--- config.mk ---
export PLATFORM = ihp-sg13g2
export DESIGN_NAME = op_loader
export DESIGN_NICKNAME = d
export VERILOG_FILES = /design/src/rtl/op_loader.sv
export SDC_FILE = /design/constraint.sdc
export NUM_CORES = 1
export LEC_CHECK = 0
export BUFFER_PORTS_ARGS = -buffer_cell sg13g2_buf_2
export CAP_MARGIN = 5
export CELL_PAD_IN_SITES_DETAIL_PLACEMENT = 0
export CELL_PAD_IN_SITES_GLOBAL_PLACEMENT = 2
export CORE_MARGIN = 20
export CORE_UTILIZATION = 39
export CTS_CLUSTER_SIZE = 4
export DETAILED_ROUTE_END_ITERATION = 10
export HOLD_SLACK_MARGIN = 0.05
export PLACE_DENSITY = 0.89
export SETUP_SLACK_MARGIN = 0.02
export SLEW_MARGIN = 20
export SYNTH_ARGS = -nofsm -noshare
export SYNTH_HDL_FRONTEND = slang
export SYNTH_SLANG_ARGS = --single-unit
--- constraint.sdc ---
create_clock -name clk -period 1.6 [get_ports clk]
set_input_delay 0.32 -clock clk [delete_from_list [all_inputs] [get_ports clk]]
set_output_delay 0.32 -clock clk [all_outputs]
set_load 0.05 [all_outputs]
--- src/rtl/op_loader.sv ---
`default_nettype none
// ============================================================================
// Module   : op_loader
// Purpose  : Host-side driver for the switch/handshake operand-entry protocol
//            of the supervisory state machine. On a start pulse it pulses
//            the downstream reset, then presents four operand words one at a
//            time on the switch bus with timed handshake toggles. It then
//            walks the display phase and captures the real and imaginary
//            results from the LED bus.
// Revision : 1.0 - initial release
// ----------------------------------------------------------------------------
// Ports
//   clk      in   1        system clock, rising edge
//   reset_n  in   1        asynchronous active-low reset
//   start    in   1        one-cycle transaction request (sampled in IDLE)
//   re_a_in  in   WIDTH    operand word 0
//   im_a_in  in   WIDTH    operand word 1
//   re_q_in  in   WIDTH    operand word 2
//   im_q_in  in   WIDTH    operand word 3
//   led_in   in   WIDTH    result bus from the supervisory state machine
//   sw_out   out  WIDTH+2  {downstream reset_n, handshake, data}
//   re_res   out  WIDTH    captured real result
//   im_res   out  WIDTH    captured imaginary result
//   busy     out  1        transaction in progress
//   done     out  1        one-cycle pulse at transaction end
// ============================================================================
module op_loader #(
    parameter int WIDTH     = 8,
    parameter int RST_CYC   = 4,
    parameter int SETUP_CYC = 2,
    parameter int HOLD_CYC  = 8
) (
    input  logic             clk,
    input  logic             reset_n,
    input  logic             start,
    input  logic [WIDTH-1:0] re_a_in,
    input  logic [WIDTH-1:0] im_a_in,
    input  logic [WIDTH-1:0] re_q_in,
    input  logic [WIDTH-1:0] im_q_in,
    input  logic [WIDTH-1:0] led_in,
    output logic [WIDTH+1:0] sw_out,
    output logic [WIDTH-1:0] re_res,
    output logic [WIDTH-1:0] im_res,
    output logic             busy,
    output logic             done
);

    // Counter holds at most (longest phase - 1).
    localparam int c_MAX_CYC = (RST_CYC > SETUP_CYC)
                             ? ((RST_CYC > HOLD_CYC) ? RST_CYC : HOLD_CYC)
                             : ((SETUP_CYC > HOLD_CYC) ? SETUP_CYC : HOLD_CYC);
    localparam int c_CNT_W   = (c_MAX_CYC > 1) ? $clog2(c_MAX_CYC) : 1;

    localparam logic [c_CNT_W-1:0] c_RST_LD   = c_CNT_W'(RST_CYC - 1);
    localparam logic [c_CNT_W-1:0] c_SETUP_LD = c_CNT_W'(SETUP_CYC - 1);
    localparam logic [c_CNT_W-1:0] c_HOLD_LD  = c_CNT_W'(HOLD_CYC - 1);
    localparam logic [c_CNT_W-1:0] c_CNT_ONE  = c_CNT_W'(1);

    localparam logic [2:0] c_IDLE     = 3'd0;
    localparam logic [2:0] c_RST      = 3'd1;
    localparam logic [2:0] c_SETUP    = 3'd2;
    localparam logic [2:0] c_HIGH     = 3'd3;
    localparam logic [2:0] c_LOW      = 3'd4;
    localparam logic [2:0] c_WAIT_RE  = 3'd5;
    localparam logic [2:0] c_RES_HIGH = 3'd6;
    localparam logic [2:0] c_RES_LOW  = 3'd7;

    logic [2:0]         r_state;
    logic [c_CNT_W-1:0] r_cnt;
    logic [1:0]         r_k;
    logic [WIDTH-1:0]   r_op0;
    logic [WIDTH-1:0]   r_op1;
    logic [WIDTH-1:0]   r_op2;
    logic [WIDTH-1:0]   r_op3;
    logic [WIDTH+1:0]   r_sw;
    logic [WIDTH-1:0]   r_re_res;
    logic [WIDTH-1:0]   r_im_res;
    logic               r_busy;
    logic               r_done;

    logic [2:0]         w_state_next;
    logic [c_CNT_W-1:0] w_cnt_next;
    logic [1:0]         w_k_next;
    logic               w_accept;
    logic               w_last;
    logic [WIDTH-1:0]   w_word;
    logic [WIDTH+1:0]   w_sw_next;

    // ------------------------------------------------------------------
    // Next-state logic. Every non-idle state lasts (load value + 1) cycles:
    // the counter is loaded on entry and the state advances once it is 0.
    // ------------------------------------------------------------------
    always_comb begin
        w_state_next = r_state;
        w_cnt_next   = r_cnt;
        w_k_next     = r_k;
        w_accept     = 1'b0;
        w_last       = (r_cnt == '0);

        if (r_state != c_IDLE && !w_last) begin
            w_cnt_next = r_cnt - c_CNT_ONE;
        end

        case (r_state)
            c_IDLE: begin
                // r_done high means this is the done cycle: no back-to-back start.
                if (start && !r_done) begin
                    w_accept     = 1'b1;
                    w_state_next = c_RST;
                    w_cnt_next   = c_RST_LD;
                    w_k_next     = 2'd0;
                end
            end
            c_RST: begin
                if (w_last) begin
                    w_state_next = c_SETUP;
                    w_cnt_next   = c_SETUP_LD;
                end
            end
            c_SETUP: begin
                if (w_last) begin
                    w_state_next = c_HIGH;
                    w_cnt_next   = c_HOLD_LD;
                end
            end
            c_HIGH: begin
                if (w_last) begin
                    w_state_next = c_LOW;
                    w_cnt_next   = c_HOLD_LD;
                end
            end
            c_LOW: begin
                if (w_last) begin
                    if (r_k == 2'd3) begin
                        w_state_next = c_WAIT_RE;
                        w_cnt_next   = c_HOLD_LD;
                    end else begin
                        w_state_next = c_SETUP;
                        w_cnt_next   = c_SETUP_LD;
                        w_k_next     = r_k + 2'd1;
                    end
                end
            end
            c_WAIT_RE: begin
                if (w_last) begin
                    w_state_next = c_RES_HIGH;
                    w_cnt_next   = c_HOLD_LD;
                end
            end
            c_RES_HIGH: begin
                if (w_last) begin
                    w_state_next = c_RES_LOW;
                    w_cnt_next   = c_HOLD_LD;
                end
            end
            c_RES_LOW: begin
                if (w_last) begin
                    w_state_next = c_IDLE;
                    w_cnt_next   = '0;
                end
            end
            default: begin
                w_state_next = c_IDLE;
                w_cnt_next   = '0;
            end
        endcase
    end

    // ------------------------------------------------------------------
    // Switch bus is a registered decode of the *next* state, so the bus
    // changes on the same edge as the state it belongs to.
    // ------------------------------------------------------------------
    always_comb begin
        case (w_k_next)
            2'd0:    w_word = r_op0;
            2'd1:    w_word = r_op1;
            2'd2:    w_word = r_op2;
            default: w_word = r_op3;
        endcase

        w_sw_next = {1'b1, 1'b0, {WIDTH{1'b0}}};
        case (w_state_next)
            c_RST:          w_sw_next = '0;
            c_SETUP, c_LOW: w_sw_next = {1'b1, 1'b0, w_word};
            c_HIGH:         w_sw_next = {1'b1, 1'b1, w_word};
            c_RES_HIGH:     w_sw_next = {1'b1, 1'b1, {WIDTH{1'b0}}};
            default:        w_sw_next = {1'b1, 1'b0, {WIDTH{1'b0}}};
        endcase
    end

    always_ff @(posedge clk or negedge reset_n) begin
        if (!reset_n) begin
            r_state  <= c_IDLE;
            r_cnt    <= '0;
            r_k      <= 2'd0;
            r_op0    <= '0;
            r_op1    <= '0;
            r_op2    <= '0;
            r_op3    <= '0;
            r_sw     <= '0;
            r_re_res <= '0;
            r_im_res <= '0;
            r_busy   <= 1'b0;
            r_done   <= 1'b0;
        end else begin
            r_state <= w_state_next;
            r_cnt   <= w_cnt_next;
            r_k     <= w_k_next;
            r_sw    <= w_sw_next;
            r_busy  <= (w_state_next != c_IDLE);
            r_done  <= (r_state == c_RES_LOW) && w_last;

            if (w_accept) begin
                r_op0 <= re_a_in;
                r_op1 <= im_a_in;
                r_op2 <= re_q_in;
                r_op3 <= im_q_in;
            end

            // Results are sampled on the edge that ends each display phase.
            if (r_state == c_WAIT_RE && w_last) begin
                r_re_res <= led_in;
            end
            if (r_state == c_RES_HIGH && w_last) begin
                r_im_res <= led_in;
            end
        end
    end

    assign sw_out = r_sw;
    assign re_res = r_re_res;
    assign im_res = r_im_res;
    assign busy   = r_busy;
    assign done   = r_done;

endmodule
`default_nettype wire
==> run_results.csv, run 1 <==
group,metric,value,unit
setup_path,arrival,1.58,ns
global_route,grt_pass1_wl,13750,microns
placed_design,place.gp.congestion,0.5280,
clock_tree,cts_buffer_depth,2,
routing,drt_iter0_drc,69,
floorplanning,core_area,13280,sq um
logic_synthesis,synth_top_cells_by_area,"dfrbpq_1 (62%), mux2_1 (16%), mux4_1 (5.7%)",
timing,fmax,724.8,MHz
layout,post-route-cell-area,6554,sq um
routing,routed_via_density,5.878,
run_status,status,"finished, violations left",
placed_design,place_area,6096,sq um
clock_tree,cts_buffers,17,
timing,setup_tns,0,ns
timing,hold_viol,0,
placed_design,port_buffers,70,
setup_path,critical_path.max_stage_delay,0.40,ns
timing,tightest_slew,0.5027,ns
routing,routed-via-count,1922,
job,drv_cap,0,
power_and_ir_drop,p_total,6.835,mW
logic_synthesis,synth.net_count,256,
global_route,grt_overflow_total,0,
clock_tree,clock_latency,0.33,ns
logic_synthesis,ys_seq_area_frac,0.6207,
timing,drv_fanout,1,
routing,wl,9071,microns
setup_path,path_class,"flip-flop to flip-flop",
power_and_ir_drop,p_leak,461.8,nW
clock_tree,cts_sinks,68,
floorplanning,rows,30,
timing,worst_slack,0.2204,ns
timing,period_minus_slack,1.380,ns
timing,maxSlewHeadroom,0.7995,
logic_synthesis,ys_seq_elements,68,
layout,final_util,0.4934,
timing,setup_violations,0,
timing,report.final.slew_viol_count,0,
layout,area_growth,22.11,%
floorplanning,die_area,24750,sq um
timing,period_share,0.8623,
global_route,groute.usage.overall,0.05187,
logic_synthesis,syn_inst,213,
layout,n_antenna_cell,0,
floorplanning,n_tap_cell,0,
logic_synthesis,yosys.area.top_type_share,0.6207,
layout,drive_above_1_share,0.2905,
clock_tree,root_buffer,"buf_4",
clock_tree,ctsHoldBuffers,0,
clock_tree,cts_setup_buffers,0,
routing,dr.pass1.iters,4,
routing,drc,0,
timing,rsz0062_at_grt,"false",
floorplanning,pin_count,71,
setup_path,crit_path_start_kind,"flip-flop",
setup_path,required,1.80,ns
timing,fin_worst_skew,0.004785,ns
layout,nets,360,
clock_tree,htree_num_levels,4,
setup_path,slowest_stage,"o21ai_1",
clock_tree,cts_tree,"built",
placed_design,post-place-ws,0.1727,ns
setup_path,end_kind,"flip-flop",
global_route,grt_antenna_before_repair,0,
floorplanning,initial_core_util,0.4041,
clock_tree,post_cts_resized,0,
logic_synthesis,ys_warn_count,1,
setup_path,worstPathMaxFanout,7,
global_route,grt_pass1_vias,2109,
logic_synthesis,synth_top_area_cell,"dfrbpq_1",
run_status,violations,"max-fanout violations",
setup_path,path_cells,"nor3_2 -> and4_1 -> o21ai_1 -> inv_8 -> mux4_1 -> nor2b_1",
floorplanning,die_x,157.3,microns
hold_path,hold_path_class,"input port to flip-flop",
power_and_ir_drop,power.density,1043,nW/um^2
placed_design,dp_hpwl,7065,microns
power_and_ir_drop,ir_drop,7.558,mV
routing,antenna_left,0,
floorplanning,dieHeight,157.3,microns
logic_synthesis,synthDistinctLibCells,27,
logic_synthesis,syn_avg_cell_area,25.20,sq um
logic_synthesis,syn_area,5367,sq um
routing,wl_per_cell,27.74,microns
clock_tree,clk_pin_slew,0.03,ns
global_route,grt_start_max_net_pins,17,
## per-layer routing
layer / GRT usage / wire length, microns / up-vias
Metal4: 0 / 67 / 0
Metal5: 0 / 0 / -
Metal1: - / - / 1043
Metal3: 0.08998 / 4482 / 13
Metal2: 0.1207 / 4521 / 866
## worst max-delay path: cells and delay by family, from the launching register on
family,cells,cell delay (ns)
compound gates,1,0.40
buf+inv,1,0.11
flops,1,0.24
mux,1,0.22
simple gates,3,0.29
## per-stage QoR
| step | hold slack, ns | instances |
|---|---|---|
| after floorplan | 0.2986 | 213 |
| after global placement | 0.3084 | 298 |
| after detailed placement | 0.3100 | 298 |
| after CTS | 0.1609 | 327 |
| after global routing | 0.1486 | 327 |
| final | 0.1768 | 327 |
## where the power goes
part / internal [mW] / total, mW / switching, mW
Combinational: 0.878 / 1.93 / 1.05
Clock: 0.774 / 1.23 / 0.455
Sequential: 3.40 / 3.68 / 0.283
## synthesized netlist by cell type
master / number
a21o_1: 5
a21oi_1: 10
a221oi_1: 1
a22oi_1: 3
and2_1: 5
and4_1: 1
buf_1: 5
buf_2: 4
buf_4: 4
dfrbpq_1: 68
inv_1: 3
inv_8: 1
mux2_1: 48
mux4_1: 8
nand2_1: 6
nand2b_1: 1
nand3_1: 4
nand3b_1: 1
nand4_1: 1
nor2_1: 5
nor2_2: 1
nor2b_1: 10
nor3_1: 3
nor3_2: 2
o21ai_1: 9
or2_1: 3
xnor2_1: 1
## cells in the final DEF, fill, tap and decap left out, types with 8 or more instances in the layout
master     n
nor2b_1   10
buf_8     17
inv_1     15
dfrbpq_1  68
mux4_1     8
buf_1     24
mux2_1    48
buf_2     73
a21oi_1   10
o21ai_1    9
## area by class of cell
cell class                      instances  area, sq um
Fill cell                             759         6728
Multi-Input combinational cell        128         1871
Timing Repair Buffer                   98        860.0
Inverter                                4        34.47
Clock buffer                           17        391.9
Clock inverter                         12        65.32
Sequential cell                        68         3331
## state kept, by name, indices dropped and copies added, names as in the netlist
name     cells
r_cnt        3
re_res       8
r_op1        8
r_op0        8
r_k          2
r_op3        8
r_op2        8
busy         1
r_state      3
im_res       8
done         1
sw_out      10
## final timing paths
path                                  startpoint                     to  slack (ns)  depth (start not counted)
max reg2reg                   r_cnt[0]$_DFF_PN0_    sw_out[7]$_DFF_PN0_        0.22                          6
min in group asynchronous                reset_n    sw_out[5]$_DFF_PN0_        0.37                          2
max in group asynchronous                reset_n   r_op0[1]$_DFFE_PN0P_        0.94                          3
min                                   im_a_in[1]   r_op1[1]$_DFFE_PN0P_        0.18                          2
max                           r_cnt[0]$_DFF_PN0_    sw_out[7]$_DFF_PN0_        0.22                          6
min reg2reg                re_res[4]$_DFFE_PN0P_  re_res[4]$_DFFE_PN0P_        0.32                          1
## cells by family after synthesis
| group | after synthesis | share of synthesized area |
|---|---|---|
| xor gates and xnor gates | 1 | 0.002705 |
| and+or+nand+nor | 43 | 0.07404 |
| buffers and inverters | 17 | 0.03076 |
| muxes | 56 | 0.2191 |
| AOI/OAI and AO/OA | 28 | 0.05272 |
| DFF | 68 | 0.6207 |
Power figures use the tool's default switching activity.
==> run 2, diff against run 1 <==
--- a/config.mk
+++ b/config.mk
@@ -9,10 +9,10 @@
 export CAP_MARGIN = 5
 export CELL_PAD_IN_SITES_DETAIL_PLACEMENT = 0
 export CELL_PAD_IN_SITES_GLOBAL_PLACEMENT = 2
-export CORE_MARGIN = 20
 export CORE_UTILIZATION = 39
 export CTS_CLUSTER_SIZE = 4
 export DETAILED_ROUTE_END_ITERATION = 10
+export GPL_ROUTABILITY_DRIVEN = 0
 export HOLD_SLACK_MARGIN = 0.05
 export PLACE_DENSITY = 0.89
 export SETUP_SLACK_MARGIN = 0.02
==> constraint.sdc (replaced) <==
create_clock -name clk -period 1.5 [get_ports clk]
set_input_delay 0.3 -clock clk [delete_from_list [all_inputs] [get_ports clk]]
set_output_delay 0.3 -clock clk [all_outputs]
set_load 0.05 [all_outputs]
==> run 2 against run 1 <==
  * The flow still finishes with violations (max-fanout violations)
  * Wire length grew 1.2%
  * Worst setup slack lost 0.072 ns
  * Fmax grew 2.1%
  * Clock skew is essentially flat
  * Critical path depth grew 2
  * Register-to-register slack lost 0.07 ns
  * Flip-flop and latch count is the same
  * Final cell count grew 0.61%
  * Non-clock buffer count grew 2
  * Clock-buffer cell count is the same
  * Die area shrank 6.3%
  * Clock power grew 8%
==> run_results.csv, run 2 (synthesized netlist as in run 1, its figures left out) <==
group,metric,value,unit
floorplanning,rows,30,
layout,layout_commonest_cell,"buf_2",
floorplanning,n_tap_cell,0,
global_route,grt_pass1_wl,14540,microns
timing,period_minus_slack,1.351,ns
floorplanning,initial_core_util,0.4058,
timing,setup_violations,0,
power_and_ir_drop,p_switching,1.923,mW
floorplanning,core_area,13230,sq um
global_route,grt_start_max_net_pins,17,
routing,wl_per_cell,27.91,microns
routing,metal3WireLength,4684,microns
setup_path,worst_r2r_endpoint,"sw_out[7]$_DFF_PN0_",
setup_path,critical_path.max_stage_delay,0.22,ns
layout,drive_above_1_share,0.2979,
setup_path,startpoint,"r_cnt[0]$_DFF_PN0_",
global_route,grt_antenna_before_repair,0,
setup_path,crit_path_start_kind,"flip-flop",
layout,stdcell_count,329,
layout,final_cell_mix,"buf_2 (75), dfrbpq_1 (68), mux2_1 (48), buf_1 (23), buf_8 (17)",
setup_path,cp_common_cell,"buf_1",
routing,drc,0,
placed_design,placedCellCount,299,
floorplanning,die_area,23200,sq um
power_and_ir_drop,seqPwrFrac,0.537,
run_status,violations,"max-fanout violations",
power_and_ir_drop,internal_power,5.368,mW
power_and_ir_drop,power.density,1108,nW/um^2
timing,fmax,740.0,MHz
hold_path,hold_path_class,"input port to flip-flop",
clock_tree,root_buffer,"buf_4",
timing,tightest_slew,0.3844,ns
routing,route.metal4.wl,97,microns
setup_path,slowest_stage,"dfrbpq_1",
setup_path,r2r-start,"r_cnt[0]$_DFF_PN0_",
routing,drt_iter0_drc,78,
power_and_ir_drop,p_leak,461.0,nW
placed_design,port_buffers,70,
clock_tree,cts_buffer_depth,2,
clock_tree,cts_sinks,68,
floorplanning,die_x,152.3,microns
clock_tree,cts_buffers,17,
setup_path,r2r_cells,8,
layout,nFillCells,731,
power_and_ir_drop,swShare,0.2637,
setup_path,cp.buffers_inverters,3,
power_and_ir_drop,p_total,7.291,mW
layout,n_antenna_cell,0,
setup_path,end_kind,"flip-flop",
clock_tree,cts_tree,"built",
global_route,grt_overflow_total,0,
power_and_ir_drop,ir_drop,11.76,mV
setup_path,crit_family,"buffers and inverters",
global_route,groute.usage.overall,0.05658,
timing,hold_viol,0,
floorplanning,dieHeight,152.3,microns
floorplanning,pin_count,71,
routing,antenna_left,0,
setup_path,path_cells,"nor3_2 -> buf_1 -> a21oi_1 -> a221oi_1 -> buf_2 -> buf_1 -> mux4_1 -> nor2b_1",
routing,routed-via-count,1937,
setup_path,worstPathMaxFanout,7,
layout,area_growth,22.58,%
clock_tree,clock_latency,0.33,ns
clock_tree,post_cts_resized,0,
setup_path,endpoint,"sw_out[7]$_DFF_PN0_",
timing,maxSlewHeadroom,0.8467,
routing,dr.pass1.iters,4,
layout,largest_reg_flops,10,
run_status,status,"finished, violations left",
routing,routed_via_density,5.888,
setup_path,arrival,1.55,ns
setup_path,critical_path_depth,8,
timing,rsz0062_at_grt,"false",
timing,report.final.slew_viol_count,0,
clock_tree,clk_pin_slew,0.03,ns
power_and_ir_drop,clkPwrFrac,0.183,
layout,nets,362,
timing,period_share,0.9010,
power_and_ir_drop,power_frac_comb,0.280,
timing,drv_fanout,1,
timing,fin_worst_skew,0.004470,ns
setup_path,path_class,"flip-flop to flip-flop",
setup_path,timing.reg2reg.setup_slack,0.15,ns
job,drv_cap,0,
clock_tree,htree_num_levels,4,
timing,setup_tns,0,ns
global_route,grt_pass1_vias,2111,
routing,wl_metal2,4403,microns
placed_design,dp_hpwl,7052,microns
routing,wl,9184,microns
setup_path,required,1.70,ns
## run 2: how the worst min path moves through the flow
stage / endpoint / startpoint / depth (start not counted)
final: r_op3[7]$_DFFE_PN0P_ / im_q_in[7] / 2
after floorplan: r_op0[1]$_DFFE_PN0P_ / r_op0[1]$_DFFE_PN0P_ / 1
after detailed placement: re_res[4]$_DFFE_PN0P_ / re_res[4]$_DFFE_PN0P_ / 1
after global placement: im_res[4]$_DFFE_PN0P_ / im_res[4]$_DFFE_PN0P_ / 1
after global routing: r_op3[7]$_DFFE_PN0P_ / im_q_in[7] / 2
after CTS: r_op2[4]$_DFFE_PN0P_ / re_q_in[4] / 2
## run 2: power by group through the flow
stage / Sequential (mW) / Combinational (mW) / Clock (mW)
global placement: 3.95 / 2.05 / 0
floorplan: 4.39 / 1.03 / 0
finish: 3.92 / 2.04 / 1.33
detailed placement: 3.96 / 2.05 / 0
CTS: 3.94 / 2.07 / 1.36
global route: 4.00 / 2.22 / 1.44
## run 2: area by class of cell
cell class / count / area, sq um / area share
inverter: 4 / 34.47 / 0.005240
multi-input combinational: 128 / 1871 / 0.2843
sequential: 68 / 3331 / 0.5063
clock inverter: 12 / 65.32 / 0.009928
clock buffer: 17 / 391.9 / 0.05957
timing repair buffer: 100 / 885.4 / 0.1346
## run 2: timing repair
item / 4_1_cts / 5_1_grt
setup buffers: 0 / 1
hold buffers: 0 / 0
endpoints found under the setup margin: 0 / 7
## run 2: worst register-to-register path, stage delays in order, from the launching register on
cell      delay (ns)
dfrbpq_1        0.22
nor3_2          0.13
buf_1           0.16
a21oi_1         0.09
a221oi_1        0.10
buf_2           0.19
buf_1           0.13
mux4_1          0.14
nor2b_1         0.07
## run 2: routing by layer
layer,vias to the layer above,part of all wire,GRT usage
Metal5,-,0,0
Metal4,0,0.011,0
Metal3,20,0.51,0.1027
Metal2,873,0.48,0.1258
Metal1,1044,-,-
## run 2: metrics by stage
stage / setup slack [ns] / util / hold WS, ns / area, sq um
after floorplan: 0.2453 / - / 0.2986 / 5367
after global placement: 0.1122 / 0.4610 / 0.3087 / 6098
after detailed placement: 0.06187 / 0.4610 / 0.3103 / 6098
after CTS: 0.05773 / 0.4956 / 0.1453 / 6555
after global routing: 0.06115 / 0.4974 / 0.1269 / 6579
final: 0.1486 / 0.4974 / 0.1587 / 6579
